[config.mk]
export PLATFORM = asap7
export DESIGN_NAME = sensor_conditioner_flat
export DESIGN_NICKNAME = d
export VERILOG_FILES = /design/src/rtl/sensor_conditioner_if.sv /design/src/rtl/sensor_conditioner.sv /design/src/flat_wrapper.sv
export SDC_FILE = /design/constraint.sdc
export NUM_CORES = 1
export LEC_CHECK = 0
export BUFFER_PORTS_ARGS = -buffer_cell BUFx2_ASAP7_75t_R
export CORE_MARGIN = 1.5
export CORE_UTILIZATION = 45
export CORNER = WC
export DETAILED_ROUTE_END_ITERATION = 7
export GPL_TIMING_DRIVEN = 0
export PLACE_DENSITY = 0.64
export SLEW_MARGIN = 20
export SYNTH_ARGS = -nofsm -noshare
export SYNTH_HDL_FRONTEND = slang
export SYNTH_SLANG_ARGS = --single-unit
export TNS_END_PERCENT = 20
[constraint.sdc]
# times in ps, capacitances in fF
create_clock -name clk -period 420 [get_ports clk]
set_clock_uncertainty 5 [all_clocks]
set_input_delay 63 -clock clk [delete_from_list [all_inputs] [get_ports clk]]
set_output_delay 63 -clock clk [all_outputs]
set_load 5 [all_outputs]
[src/rtl/sensor_conditioner_if.sv]
// Signal bundle between the sensor front end and the conditioner core.
// The master drives the raw comparator/float levels and the clear request;
// the slave returns the conditioned levels, the fault flag and the update strobe.
interface sensor_conditioner_if;
    logic raw_a;
    logic raw_m;
    logic raw_b;
    logic raw_us;
    logic raw_ua;
    logic raw_t;
    logic fault_clr;
    logic a;
    logic m;
    logic b;
    logic us;
    logic ua;
    logic t;
    logic level_fault;
    logic upd;

    modport master (
        output raw_a, raw_m, raw_b, raw_us, raw_ua, raw_t, fault_clr,
        input  a, m, b, us, ua, t, level_fault, upd
    );

    modport slave (
        input  raw_a, raw_m, raw_b, raw_us, raw_ua, raw_t, fault_clr,
        output a, m, b, us, ua, t, level_fault, upd
    );
endinterface

[src/rtl/sensor_conditioner.sv]
// Sensor conditioner: synchronizes and debounces six slow sensor levels,
// checks the three tank floats for physical consistency and raises a sticky
// fault that forces the tank reading to "empty" until it is cleared.
//
// Fault FSM
//   state    | meaning
//   ST_OK    | tank readings trusted, a/m/b follow the debounced floats
//   ST_FAULT | floats inconsistent too long, a/m/b forced to 0 until cleared
module sensor_conditioner #(
    parameter int unsigned DEBOUNCE_CYCLES = 16,
    parameter int unsigned FAULT_CYCLES    = 8
) (
    input logic             clk,
    input logic             rst,
    sensor_conditioner_if.slave bus
);
    // Channel order in every packed vector: 0=a, 1=m, 2=b, 3=us, 4=ua, 5=t.
    localparam int unsigned N_IN    = 6;
    localparam logic [7:0]  DB_LAST = 8'(DEBOUNCE_CYCLES - 1);
    localparam logic [7:0]  FLT_MAX = 8'(FAULT_CYCLES);

    typedef enum logic {ST_OK, ST_FAULT} state_t;

    logic [N_IN-1:0]       raw;
    logic [N_IN-1:0]       sync1;
    logic [N_IN-1:0]       sync2;
    logic [N_IN-1:0]       stable;
    logic [N_IN-1:0][7:0]  db_cnt;
    logic [7:0]            flt_cnt;
    state_t                state;
    state_t                state_next;
    logic                  inconsistent;
    logic                  detect;
    logic                  level_fault;
    logic [6:0]            outs;
    logic [6:0]            outs_prev;
    logic                  upd;

    assign raw = {bus.raw_t, bus.raw_ua, bus.raw_us, bus.raw_b, bus.raw_m, bus.raw_a};

    // Two-flop synchronizer for every asynchronous input.
    always_ff @(posedge clk) begin
        if (rst) begin
            sync1 <= '0;
            sync2 <= '0;
        end else begin
            sync1 <= raw;
            sync2 <= sync1;
        end
    end

    // Per-channel debounce: count disagreeing cycles, accept after DEBOUNCE_CYCLES.
    always_ff @(posedge clk) begin
        if (rst) begin
            stable <= '0;
            db_cnt <= '0;
        end else begin
            for (int i = 0; i < N_IN; i++) begin
                if (sync2[i] == stable[i]) begin
                    db_cnt[i] <= '0;
                end else if (db_cnt[i] == DB_LAST) begin
                    stable[i] <= sync2[i];
                    db_cnt[i] <= '0;
                end else begin
                    db_cnt[i] <= db_cnt[i] + 8'd1;
                end
            end
        end
    end

    // A float above the water while one below is dry cannot happen physically.
    assign inconsistent = (stable[0] & ~stable[1]) | (stable[1] & ~stable[2]);
    assign detect       = (flt_cnt == FLT_MAX);

    // Consecutive-inconsistent-cycle counter, saturating at FAULT_CYCLES.
    always_ff @(posedge clk) begin
        if (rst) begin
            flt_cnt <= '0;
        end else if (!inconsistent) begin
            flt_cnt <= '0;
        end else if (flt_cnt != FLT_MAX) begin
            flt_cnt <= flt_cnt + 8'd1;
        end
    end

    // Fault FSM state register.
    always_ff @(posedge clk) begin
        if (rst) begin
            state <= ST_OK;
        end else begin
            state <= state_next;
        end
    end

    // Fault FSM next state; a fresh detection always beats a clear request.
    always_comb begin
        state_next = state;
        case (state)
            ST_OK: begin
                if (detect) begin
                    state_next = ST_FAULT;
                end
            end
            ST_FAULT: begin
                if (bus.fault_clr && !inconsistent && !detect) begin
                    state_next = ST_OK;
                end
            end
            default: state_next = ST_OK;
        endcase
    end

    assign level_fault = (state == ST_FAULT);
    assign outs = {level_fault, stable[5:3], level_fault ? 3'b000 : stable[2:0]};

    // Change detector: one upd pulse the cycle after any visible output moves.
    always_ff @(posedge clk) begin
        if (rst) begin
            outs_prev <= '0;
            upd       <= 1'b0;
        end else begin
            outs_prev <= outs;
            upd       <= (outs != outs_prev);
        end
    end

    assign bus.a           = outs[0];
    assign bus.m           = outs[1];
    assign bus.b           = outs[2];
    assign bus.us          = outs[3];
    assign bus.ua          = outs[4];
    assign bus.t           = outs[5];
    assign bus.level_fault = outs[6];
    assign bus.upd         = upd;
endmodule

[src/flat_wrapper.sv]
// flat-port wrapper written by rule: the top's interface ports become plain ports
module sensor_conditioner_flat 
#(
    parameter int unsigned DEBOUNCE_CYCLES = 16,
    parameter int unsigned FAULT_CYCLES    = 8
)
  (clk, rst, bus_raw_a, bus_raw_m, bus_raw_b, bus_raw_us, bus_raw_ua, bus_raw_t, bus_fault_clr, bus_a, bus_m, bus_b, bus_us, bus_ua, bus_t, bus_level_fault, bus_upd);
  sensor_conditioner_if bus_i ();
  input logic clk;
  input logic rst;
  input wire logic [$bits(bus_i.raw_a)-1:0] bus_raw_a;
  input wire logic [$bits(bus_i.raw_m)-1:0] bus_raw_m;
  input wire logic [$bits(bus_i.raw_b)-1:0] bus_raw_b;
  input wire logic [$bits(bus_i.raw_us)-1:0] bus_raw_us;
  input wire logic [$bits(bus_i.raw_ua)-1:0] bus_raw_ua;
  input wire logic [$bits(bus_i.raw_t)-1:0] bus_raw_t;
  input wire logic [$bits(bus_i.fault_clr)-1:0] bus_fault_clr;
  output wire logic [$bits(bus_i.a)-1:0] bus_a;
  output wire logic [$bits(bus_i.m)-1:0] bus_m;
  output wire logic [$bits(bus_i.b)-1:0] bus_b;
  output wire logic [$bits(bus_i.us)-1:0] bus_us;
  output wire logic [$bits(bus_i.ua)-1:0] bus_ua;
  output wire logic [$bits(bus_i.t)-1:0] bus_t;
  output wire logic [$bits(bus_i.level_fault)-1:0] bus_level_fault;
  output wire logic [$bits(bus_i.upd)-1:0] bus_upd;
  assign bus_i.raw_a = bus_raw_a;
  assign bus_i.raw_m = bus_raw_m;
  assign bus_i.raw_b = bus_raw_b;
  assign bus_i.raw_us = bus_raw_us;
  assign bus_i.raw_ua = bus_raw_ua;
  assign bus_i.raw_t = bus_raw_t;
  assign bus_i.fault_clr = bus_fault_clr;
  assign bus_a = bus_i.a;
  assign bus_m = bus_i.m;
  assign bus_b = bus_i.b;
  assign bus_us = bus_i.us;
  assign bus_ua = bus_i.ua;
  assign bus_t = bus_i.t;
  assign bus_level_fault = bus_i.level_fault;
  assign bus_upd = bus_i.upd;
  sensor_conditioner #(.DEBOUNCE_CYCLES(DEBOUNCE_CYCLES), .FAULT_CYCLES(FAULT_CYCLES)) u_core (.clk(clk), .rst(rst), .bus(bus_i));
endmodule
==> flow_metrics.py, run 1 <==
metrics = {
    "timing": {
        "hold_viol": 0,
        "min_period_ps": 397,
        "slew_headroom": 0.677,
        "hold_ws_ps": 17.2,
        "tightestPinTransition_ps": 103,
        "finalMaxSlewViolations": 0,
        "setup_violations": 0,
        "rsz0062_at_grt": "false",
        "tns_ps": 0,
        "timing.fmax_mhz": 2520,
        "fin_crit_sh": 0.946,
    },
    "synth": {
        "synthAdderAreaFrac": 0,
        "synthArstFlopShare": 0,
        "synth_compound_area_frac": 0.0878,
        "yosysWarnings": 1,
        "synth_comb_area_leader": "simple AND/OR/NAND/NOR gates",
        "synth_top_cell_by_area": "DFFHQNx1",
        "synth_seq_cells": 83,
        "ys.flop_type": "DFFHQNx1",
        "avgSynthCellArea_sq_um": 0.144,
        "synth_area_leaders": "DFFHQNx1 49%, AND3x1 8.7%, XOR2x2 8.1%",
        "synth_xor_area_frac": 0.0843,
        "syn-num-nets": 353,
        "yosys.cell_types.count": 26,
        "syn_inst": 344,
        "ys_seq_area_frac": 0.489,
        "synth_common_cells": "83 x DFFHQNx1, 49 x AND3x1, 25 x NAND2x1, 25 x XOR2x2",
        "synth_top_area_share": 0.489,
        "syn_area_sq_um": 49.5,
        "yosysMostFrequentCell": "DFFHQNx1",
        "yosys.area_share.simple": 0.300,
    },
    "layout": {
        "drive_gt1_frac": 0.331,
        "fin_nets": 397,
        "final_cell_area_sq_um": 56.0,
        "area_growth_pct": 13.1,
        "final_core_util": 0.524,
        "num_antenna_cells": 0,
        "final_cells": 469,
    },
    "critical_path": {
        "rrSetupSlack_ps": 30,
        "worstRegToRegCells": 4,
        "cp-start-kind": "register",
        "path_max_fanout": 10,
        "rr_endpoint": "u_core.db_cnt[15]",
        "worstSetupPathType": "reg -> out",
        "required_ps": 352,
        "cp.arrival_ps": 329,
        "reg2reg_from": "u_core.db_cnt[8]",
        "end_kind": "output port",
    },
    "cts": {
        "clk_path_buf_depth": 2,
        "htree_levels": 3,
        "cts_root_buf": "BUFx2",
        "clkSlewWorstSetupHoldPaths_ps": 62,
        "clock_latency_ps": 100,
        "numClockSinks": 83,
        "cts_buffers": 9,
        "tritoncts": "done",
    },
    "drt": {
        "drtPass1Iterations": 2,
        "route.vias.total": 2971,
        "postRouteAntennaNets": 0,
        "wl_per_cell_um": 1.54,
        "drt-initial-drc-count": 68,
        "drc_errors": 0,
        "totalWireLength_um": 720,
        "viasPerCell": 6.33,
    },
    "worst_hold_path": {
        "hold_class": "in -> reg",
        "hold_end": "u_core.bus.level_fault",
        "hp-start": "bus_fault_clr",
        "hold_depth": 4,
    },
    "grt": {
        "overflow": 0,
        "grt_usage": 0.0506,
        "grt_max_degree": 14,
        "first_global_vias": 2878,
        "grt_pass1_wl_um": 1190,
    },
    "floorplan": {
        "dieArea_sq_um": 182,
        "start_util": 0.463,
        "ios": 17,
        "die_w_um": 13.5,
        "rows": 38,
        "core_area_sq_um": 107,
        "die_h_um": 13.5,
    },
    "placement": {
        "gp_congestion": 0.508,
        "portBuffers": 15,
        "dp_hpwl_um": 497,
        "dp_cells": 435,
        "placed_area_sq_um": 52.8,
    },
    "outcome": {
        "outcome": "completed",
    },
    "pwr": {
        "leakagePower_uw": 0.741,
        "powerDensity_mw_per_mm2": 5650,
        "ir_worst_vdd_uv": 2450,
    },
    "job": {
        "max-cap-violations": 0,
    },
}
==> final cells by class <==
cell class                      count  area (sq um)
Buffer                             12         0.904
Clock buffer                       15          1.79
Fill cell                         553          50.9
Inverter                           24          1.05
Tap cell                           76          2.22
Multi-Input combinational cell    225          23.3
Sequential cell                    83          24.2
Timing Repair Buffer               33          2.41
Clock inverter                      1        0.0729
==> power breakdown <==
group,total (uW),leakage [uW],internal [uW],switching [uW]
Combinational,10.1,0.497,5.15,4.44
Clock,121,0.0326,60.1,60.6
Sequential,186,0.212,184,1.29
Total,317,0.741,249,66.4
==> critical path, cell delays in order (launching register included) <==
cell	delay, ps
DFFHQNx1	94
BUFx3	48
AND2x2	42
BUFx2	44
==> through the flow <==
step | total power (uW) | worst slack, ps
2_1_floorplan | 200 | 57.2
3_3_place_gp | 202 | 46.1
3_5_place_dp | 202 | 42.3
4_1_cts | 318 | 4.96
5_1_grt | 326 | 3.92
6_report | 317 | 22.9
==> state kept, by name, indices dropped and copies added (netlist names) <==
name	count
u_core.flt_cnt	8
u_core.bus.upd	1
u_core.stable	6
u_core.db_cnt	48
u_core.sync1	6
u_core.bus.level_fault	1
u_core.sync2	6
u_core.outs_prev	7
==> per-layer routing <==
layer | GRT usage | wire length [um] | vias up
M1 | - | - | 1250
M4 | 0.0173 | 40 | 19
M6 | 0 | 0 | 0
M2 | 0.111 | 310 | 1605
M7 | 0 | 0 | -
M3 | 0.0961 | 345 | 97
M5 | 0.0245 | 23 | 0
==> cell usage in the layout, fill, tap and decap left out, types with 2 or more instances in the layout <==
| cell | synthesis | final |
|---|---|---|
| AO21x1 | 5 | 5 |
| NAND2x1 | 25 | 25 |
| AND2x2 | 24 | 24 |
| BUFx10 | 0 | 5 |
| XOR2x2 | 25 | 25 |
| NOR2x1 | 19 | 19 |
| OR4x1 | 14 | 14 |
| AND2x4 | 2 | 2 |
| OR2x2 | 2 | 2 |
| OR5x1 | 2 | 2 |
| AOI21x1 | 2 | 2 |
| AND3x1 | 49 | 49 |
| BUFx3 | 1 | 2 |
| NOR3x1 | 2 | 2 |
| OAI21x1 | 14 | 14 |
| DFFHQNx1 | 83 | 83 |
| INVx1 | 24 | 24 |
| OA21x2 | 7 | 7 |
| AND4x1 | 7 | 7 |
| OA211x2 | 6 | 6 |
| OR3x1 | 15 | 15 |
| BUFx2 | 11 | 52 |
==> what timing repair did <==
action | 4_1_cts | 5_1_grt
hold buffers | 13 | 3
setup endpoints to repair | 1 | 3
resized for setup | 0 | 1
endpoints found under the hold margin | 11 | 3
setup buffers | 1 | 1
==> worst max-delay path by stage <==
stage / startpoint / slack [ps] / endpoint / depth (start not counted)
detailed placement: u_core.db_cnt[8] / 42 / u_core.db_cnt[15] / 4
CTS: u_core.bus.level_fault / 5 / bus_a / 3
global route: u_core.bus.level_fault / 4 / bus_a / 3
floorplan: u_core.db_cnt[0] / 57 / u_core.db_cnt[7] / 4
global placement: u_core.db_cnt[8] / 46 / u_core.db_cnt[15] / 4
finish: u_core.bus.level_fault / 23 / bus_a / 3
==> cells by family (layout without fill, tap and decap cells) <==
kind of cell / after synthesis / count (layout)
AND/OR/NAND/NOR: 162 / 162
flip-flops: 83 / 83
AO/OA/AOI/OAI: 37 / 37
buffers and inverters: 36 / 85
XOR/XNOR: 26 / 26
(Power assumes the default switching activity.)
==> inputs of run 2 (changes only) <==
CELL_PAD_IN_SITES_DETAIL_PLACEMENT = 1   (was default)
CELL_PAD_IN_SITES_GLOBAL_PLACEMENT = 1   (was default)
CORE_ASPECT_RATIO = 0.6   (was default)
PLACE_DENSITY = 0.74   (was 0.64)
==> run 2 against run 1 <==
Cell count fell by 6.0%. Clock power fell by 3%. Hold slack lost 8.7 ps. Non-clock buffer count is 9 lower. Die area grew 1.1%. Register-to-register slack gained 9 ps. Global-route usage is 0.37 points higher. Sequential cell count did not move. Setup slack improved by 1.4 ps. Routed wire length increased by 7.6%. Critical path type unchanged. Largest power group unchanged.
==> flow_metrics.py, run 2 (same netlist as run 1, synthesis figures left out) <==
metrics = {
    "grt": {
        "grt_max_degree": 13,
        "grt_pass1_wl_um": 1300,
        "grt_usage": 0.0543,
        "first_global_vias": 2817,
        "overflow": 0,
    },
    "pwr": {
        "p_int_uw": 249,
        "combPwrFrac": 0.029,
        "clock_power_share": 0.375,
        "seq_power_share": 0.596,
        "p_switching_uw": 62.3,
        "p_sw_frac": 0.199,
        "ir_worst_vdd_uv": 1990,
        "leakagePower_uw": 0.731,
        "powerDensity_mw_per_mm2": 5710,
    },
    "timing": {
        "hold_ws_ps": 8.52,
        "tns_ps": 0,
        "min_period_ps": 396,
        "fin_crit_sh": 0.942,
        "setup_violations": 0,
        "timing.fmax_mhz": 2530,
        "finalMaxSlewViolations": 0,
        "rsz0062_at_grt": "false",
        "slew_headroom": 0.676,
        "tightestPinTransition_ps": 104,
        "hold_viol": 0,
    },
    "critical_path": {
        "crit_family": "flip-flops",
        "rrSetupSlack_ps": 39,
        "critical_path.max_stage_delay_ps": 111,
        "worstRegToRegCells": 4,
        "crit_cells": 3,
        "crit_start": "u_core.stable[2]",
        "worstPathCellList": "INVx1, AND2x2, BUFx2",
        "required_ps": 352,
        "worstSetupPathType": "reg -> out",
        "critPathBufInv": 2,
        "cp-start-kind": "register",
        "end_kind": "output port",
        "critPathSlowestCell": "DFFHQNx1",
        "reg2reg_from": "u_core.db_cnt[0]",
        "path_max_fanout": 5,
        "cp.arrival_ps": 328,
        "cp-endpoint": "bus_b",
        "rr_endpoint": "u_core.db_cnt[7]",
    },
    "floorplan": {
        "rows": 29,
        "dieArea_sq_um": 184,
        "die_h_um": 11.1,
        "core_area_sq_um": 106,
        "start_util": 0.468,
        "ios": 17,
        "die_w_um": 16.5,
    },
    "drt": {
        "totalWireLength_um": 775,
        "postRouteAntennaNets": 0,
        "drtPass1Iterations": 2,
        "drt-initial-drc-count": 63,
        "drc_errors": 0,
        "viasPerCell": 6.61,
        "route.vias.total": 2915,
        "wl_per_cell_um": 1.76,
    },
    "cts": {
        "tritoncts": "done",
        "clk_path_buf_depth": 2,
        "clkSlewWorstSetupHoldPaths_ps": 36,
        "cts_root_buf": "BUFx4",
        "numClockSinks": 83,
        "cts_buffers": 9,
        "htree_levels": 3,
        "clock_latency_ps": 91,
        "ctsResizeCount": 0,
    },
    "job": {
        "max-cap-violations": 0,
    },
    "layout": {
        "final_common_cell": "DFFHQNx1",
        "largest_register_ffs": 48,
        "num_antenna_cells": 0,
        "fin_nets": 388,
        "final_cell_mix": "83 x DFFHQNx1, 49 x AND3x1, 37 x BUFx2, 25 x XOR2x2, 25 x NAND2x1",
        "fill_cells": 696,
        "top_register": "u_core.db_cnt",
        "area_growth_pct": 10.6,
        "drive_gt1_frac": 0.313,
        "reg_top3": "u_core.db_cnt: 48 flops, u_core.flt_cnt: 8 flops, u_core.outs_prev: 7 flops",
    },
    "placement": {
        "gp_congestion": 0.530,
        "portBuffers": 15,
        "dp_hpwl_um": 563,
    },
    "outcome": {
        "outcome": "completed",
    },
    "worst_hold_path": {
        "hold_class": "in -> reg",
    },
}
-- run 2: cell count changes in the layout (fill, tap and decap cells not counted) --
cell    delta
BUFx2     -15
BUFx4      +9
BUFx10     -2
BUFx3      -1
INVx3      -1
-- run 2: worst min-delay path by stage --
stage                          from         endpoint  slack [ps]  cells past startpoint
floorplan           u_core.sync1[0]  u_core.sync2[0]          66                      1
global placement    u_core.sync1[3]  u_core.sync2[3]          67                      1
detailed placement  u_core.sync1[0]  u_core.sync2[0]          68                      1
CTS                             rst  u_core.sync2[0]           6                      3
global route                    rst  u_core.sync2[0]           5                      3
finish                          rst  u_core.sync2[0]           9                      3
-- run 2: worst register-to-register path, stage by stage, from the launching register on --
cell	delay, ps
DFFHQNx1	109
OR4x1	93
OR4x1	75
XOR2x2	56
AND2x4	26
-- run 2: power groups by stage --
stage	combinational [uW]	clock, uW	sequential, uW
6_report	9.04	117	186
5_1_grt	9.64	126	186
4_1_cts	9.17	120	186
3_5_place_dp	8.31	0	194
3_3_place_gp	8.26	0	194
2_1_floorplan	6.28	0	193
-- run 2: per-stage QoR --
stage          cells  power, uW  instance area [sq um]  setup slack, ps  utilization
5_1_grt          441        322                   54.7             7.25        0.518
6_report         441        313                   54.7             24.3        0.518
2_1_floorplan    344        200                   49.5             57.2            -
3_3_place_gp     417        202                   52.3             43.8        0.494
4_1_cts          439        315                   54.6             8.16        0.516
3_5_place_dp     417        202                   52.3             39.2        0.494
-- run 2: metal layers --
metal / part of all wire / vias up / GRT usage / wire length [um]
M2: 0.48 / 1601 / 0.130 / 371
M5: 0.018 / 0 / 0.0135 / 14
M4: 0.049 / 17 / 0.0244 / 38
M7: 0 / - / 0 / 0
M1: - / 1231 / - / -
M6: 0 / 0 / 0 / 0
M3: 0.45 / 66 / 0.0969 / 351
-- run 2: final cells by class --
| class | count | area [sq um] | area share |
|---|---|---|---|
| sequential | 83 | 24.2 | 0.442 |
| multi-input combinational | 225 | 23.3 | 0.427 |
| clock buffer | 15 | 1.79 | 0.0328 |
| timing repair buffer | 24 | 1.75 | 0.0320 |
| tap | 58 | 1.69 | 0.0309 |
| inverter | 24 | 1.05 | 0.0192 |
| buffer | 12 | 0.889 | 0.0163 |
-- run 2: what timing repair did --
| item | CTS | global route |
|---|---|---|
| setup endpoints to repair | 0 | 1 |
| setup buffers | 0 | 2 |
| endpoints found under the hold margin | 8 | 0 |
| hold buffers | 7 | 0 |
==> inputs of run 3 (changes only) <==
clock period = 410 ps   (was 420 ps; I/O delays follow)
==> run 3 against run 2 <==
Sequential cell count unchanged. Highest routed layer unchanged. Sequential power increased by 3%. Count of clock-buffer cells in the layout unchanged. Global-route usage about the same. Largest cell class unchanged. Die area unchanged. Final area unchanged.
==> flow_metrics.py, run 3 (same netlist as run 1, synthesis figures left out) <==
metrics = {
    "pwr": {
        "powerDensity_mw_per_mm2": 5850,
        "leakagePower_uw": 0.731,
        "ir_worst_vdd_uv": 2040,
    },
    "layout": {
        "num_antenna_cells": 0,
        "reg_top3": "u_core.db_cnt: 48 flops, u_core.flt_cnt: 8 flops, u_core.outs_prev: 7 flops",
        "largest_register_ffs": 48,
        "drive_gt1_frac": 0.313,
        "final_common_cell": "DFFHQNx1",
        "final_cell_mix": "83 x DFFHQNx1, 49 x AND3x1, 37 x BUFx2, 25 x XOR2x2, 25 x NAND2x1",
        "fin_nets": 388,
        "area_growth_pct": 10.6,
        "top_register": "u_core.db_cnt",
    },
    "drt": {
        "postRouteAntennaNets": 0,
        "wl_per_cell_um": 1.76,
        "dr_wl_m3_um": 349,
        "dr_wl_m4_um": 43,
        "drt-initial-drc-count": 78,
        "viasPerCell": 6.62,
        "drc_errors": 0,
        "wl_m2_um": 369,
        "drtPass1Iterations": 2,
        "totalWireLength_um": 776,
        "route.vias.total": 2921,
    },
    "floorplan": {
        "rows": 29,
        "core_area_sq_um": 106,
        "die_w_um": 16.5,
        "start_util": 0.468,
        "dieArea_sq_um": 184,
        "ios": 17,
        "die_h_um": 11.1,
    },
    "timing": {
        "tns_ps": 0,
        "slew_headroom": 0.677,
        "setup_violations": 0,
        "tightestPinTransition_ps": 103,
        "finalMaxSlewViolations": 0,
        "rsz0062_at_grt": "false",
        "hold_viol": 0,
        "timing.fmax_mhz": 2560,
        "min_period_ps": 391,
        "fin_crit_sh": 0.954,
        "timing.final.ws_setup_ps": 19.0,
    },
    "critical_path": {
        "worstRegToRegCells": 4,
        "path_max_fanout": 10,
        "cp-start-kind": "register",
        "end_kind": "output port",
        "reg2reg_from": "u_core.db_cnt[0]",
        "worstSetupPathType": "reg -> out",
        "cp.arrival_ps": 325,
        "required_ps": 344,
        "rr_endpoint": "u_core.db_cnt[7]",
        "crit_start": "u_core.bus.level_fault",
        "cp-endpoint": "bus_a",
        "rrSetupSlack_ps": 29,
    },
    "cts": {
        "clock_latency_ps": 92,
        "numClockSinks": 83,
        "tritoncts": "done",
        "cts_root_buf": "BUFx4",
        "clkSlewWorstSetupHoldPaths_ps": 36,
        "htree_levels": 3,
        "clk_path_buf_depth": 2,
        "cts_buffers": 9,
    },
    "placement": {
        "dpl_worst_slack_ps": 29.2,
        "dp_hpwl_um": 563,
        "portBuffers": 15,
        "gp_congestion": 0.530,
    },
    "grt": {
        "grt_max_degree": 13,
        "overflow": 0,
        "grt_usage": 0.0545,
        "first_global_vias": 2825,
        "grt_pass1_wl_um": 1300,
    },
    "outcome": {
        "outcome": "completed",
    },
    "worst_hold_path": {
        "hold_class": "in -> reg",
    },
    "job": {
        "max-cap-violations": 0,
    },
}
run 3: cell counts in the layout (fill, tap and decap cells not counted):
Identical to the previous run, type by type.
run 3: power breakdown:
| group | internal, uW | switching, uW |
|---|---|---|
| clock network | 61.9 | 58.3 |
| registers | 189 | 1.30 |
| logic | 4.43 | 4.29 |
run 3: worst min path at each step:
stage / start / end / cells past startpoint / slack (ps)
after floorplan: u_core.sync1[0] / u_core.sync2[0] / 1 / 66
after global placement: u_core.sync1[3] / u_core.sync2[3] / 1 / 67
after detailed placement: u_core.sync1[0] / u_core.sync2[0] / 1 / 68
after CTS: rst / u_core.sync2[0] / 3 / 5
after global routing: rst / u_core.sync2[0] / 3 / 4
final: rst / u_core.sync2[0] / 3 / 6
run 3: routing by layer:
layer,up-vias,track usage,share of wire
M3,80,0.0974,0.45
M1,1231,-,-
M5,0,0.0135,0.018
M2,1593,0.130,0.48
M7,-,0,0
M6,0,0,0
M4,17,0.0244,0.055
run 3: through the flow:
stage	cell area, sq um	hold WS, ps	util	power [uW]	std cells
floorplan	49.5	65.8	-	205	344
global placement	52.3	67.3	0.494	207	417
detailed placement	52.3	67.6	0.494	207	417
CTS	54.6	4.57	0.517	323	440
global route	54.7	3.53	0.518	330	441
finish	54.7	6.38	0.518	320	441
run 3: worst max-delay path: stages (launching register included):
cell and delay, ps:
DFFHQNx1 85, BUFx2 56, AND2x2 47, BUFx2 44
run 3: repair_timing:
action / 4_1_cts / 5_1_grt
setup buffers: 1 / 1
setup endpoints to repair: 1 / 1
gates cloned: 0 / 0
hold buffers: 7 / 0
gates resized for setup: 0 / 0
hold endpoints to repair: 8 / 0
run 3: area by class of cell:
| type | count | area, sq um |
|---|---|---|
| Tap cell | 58 | 1.69 |
| Sequential cell | 83 | 24.2 |
| Fill cell | 698 | 51.0 |
| Clock buffer | 15 | 1.79 |
| Timing Repair Buffer | 24 | 1.75 |
| Multi-Input combinational cell | 225 | 23.3 |
| Buffer | 12 | 0.889 |
| Inverter | 24 | 1.05 |
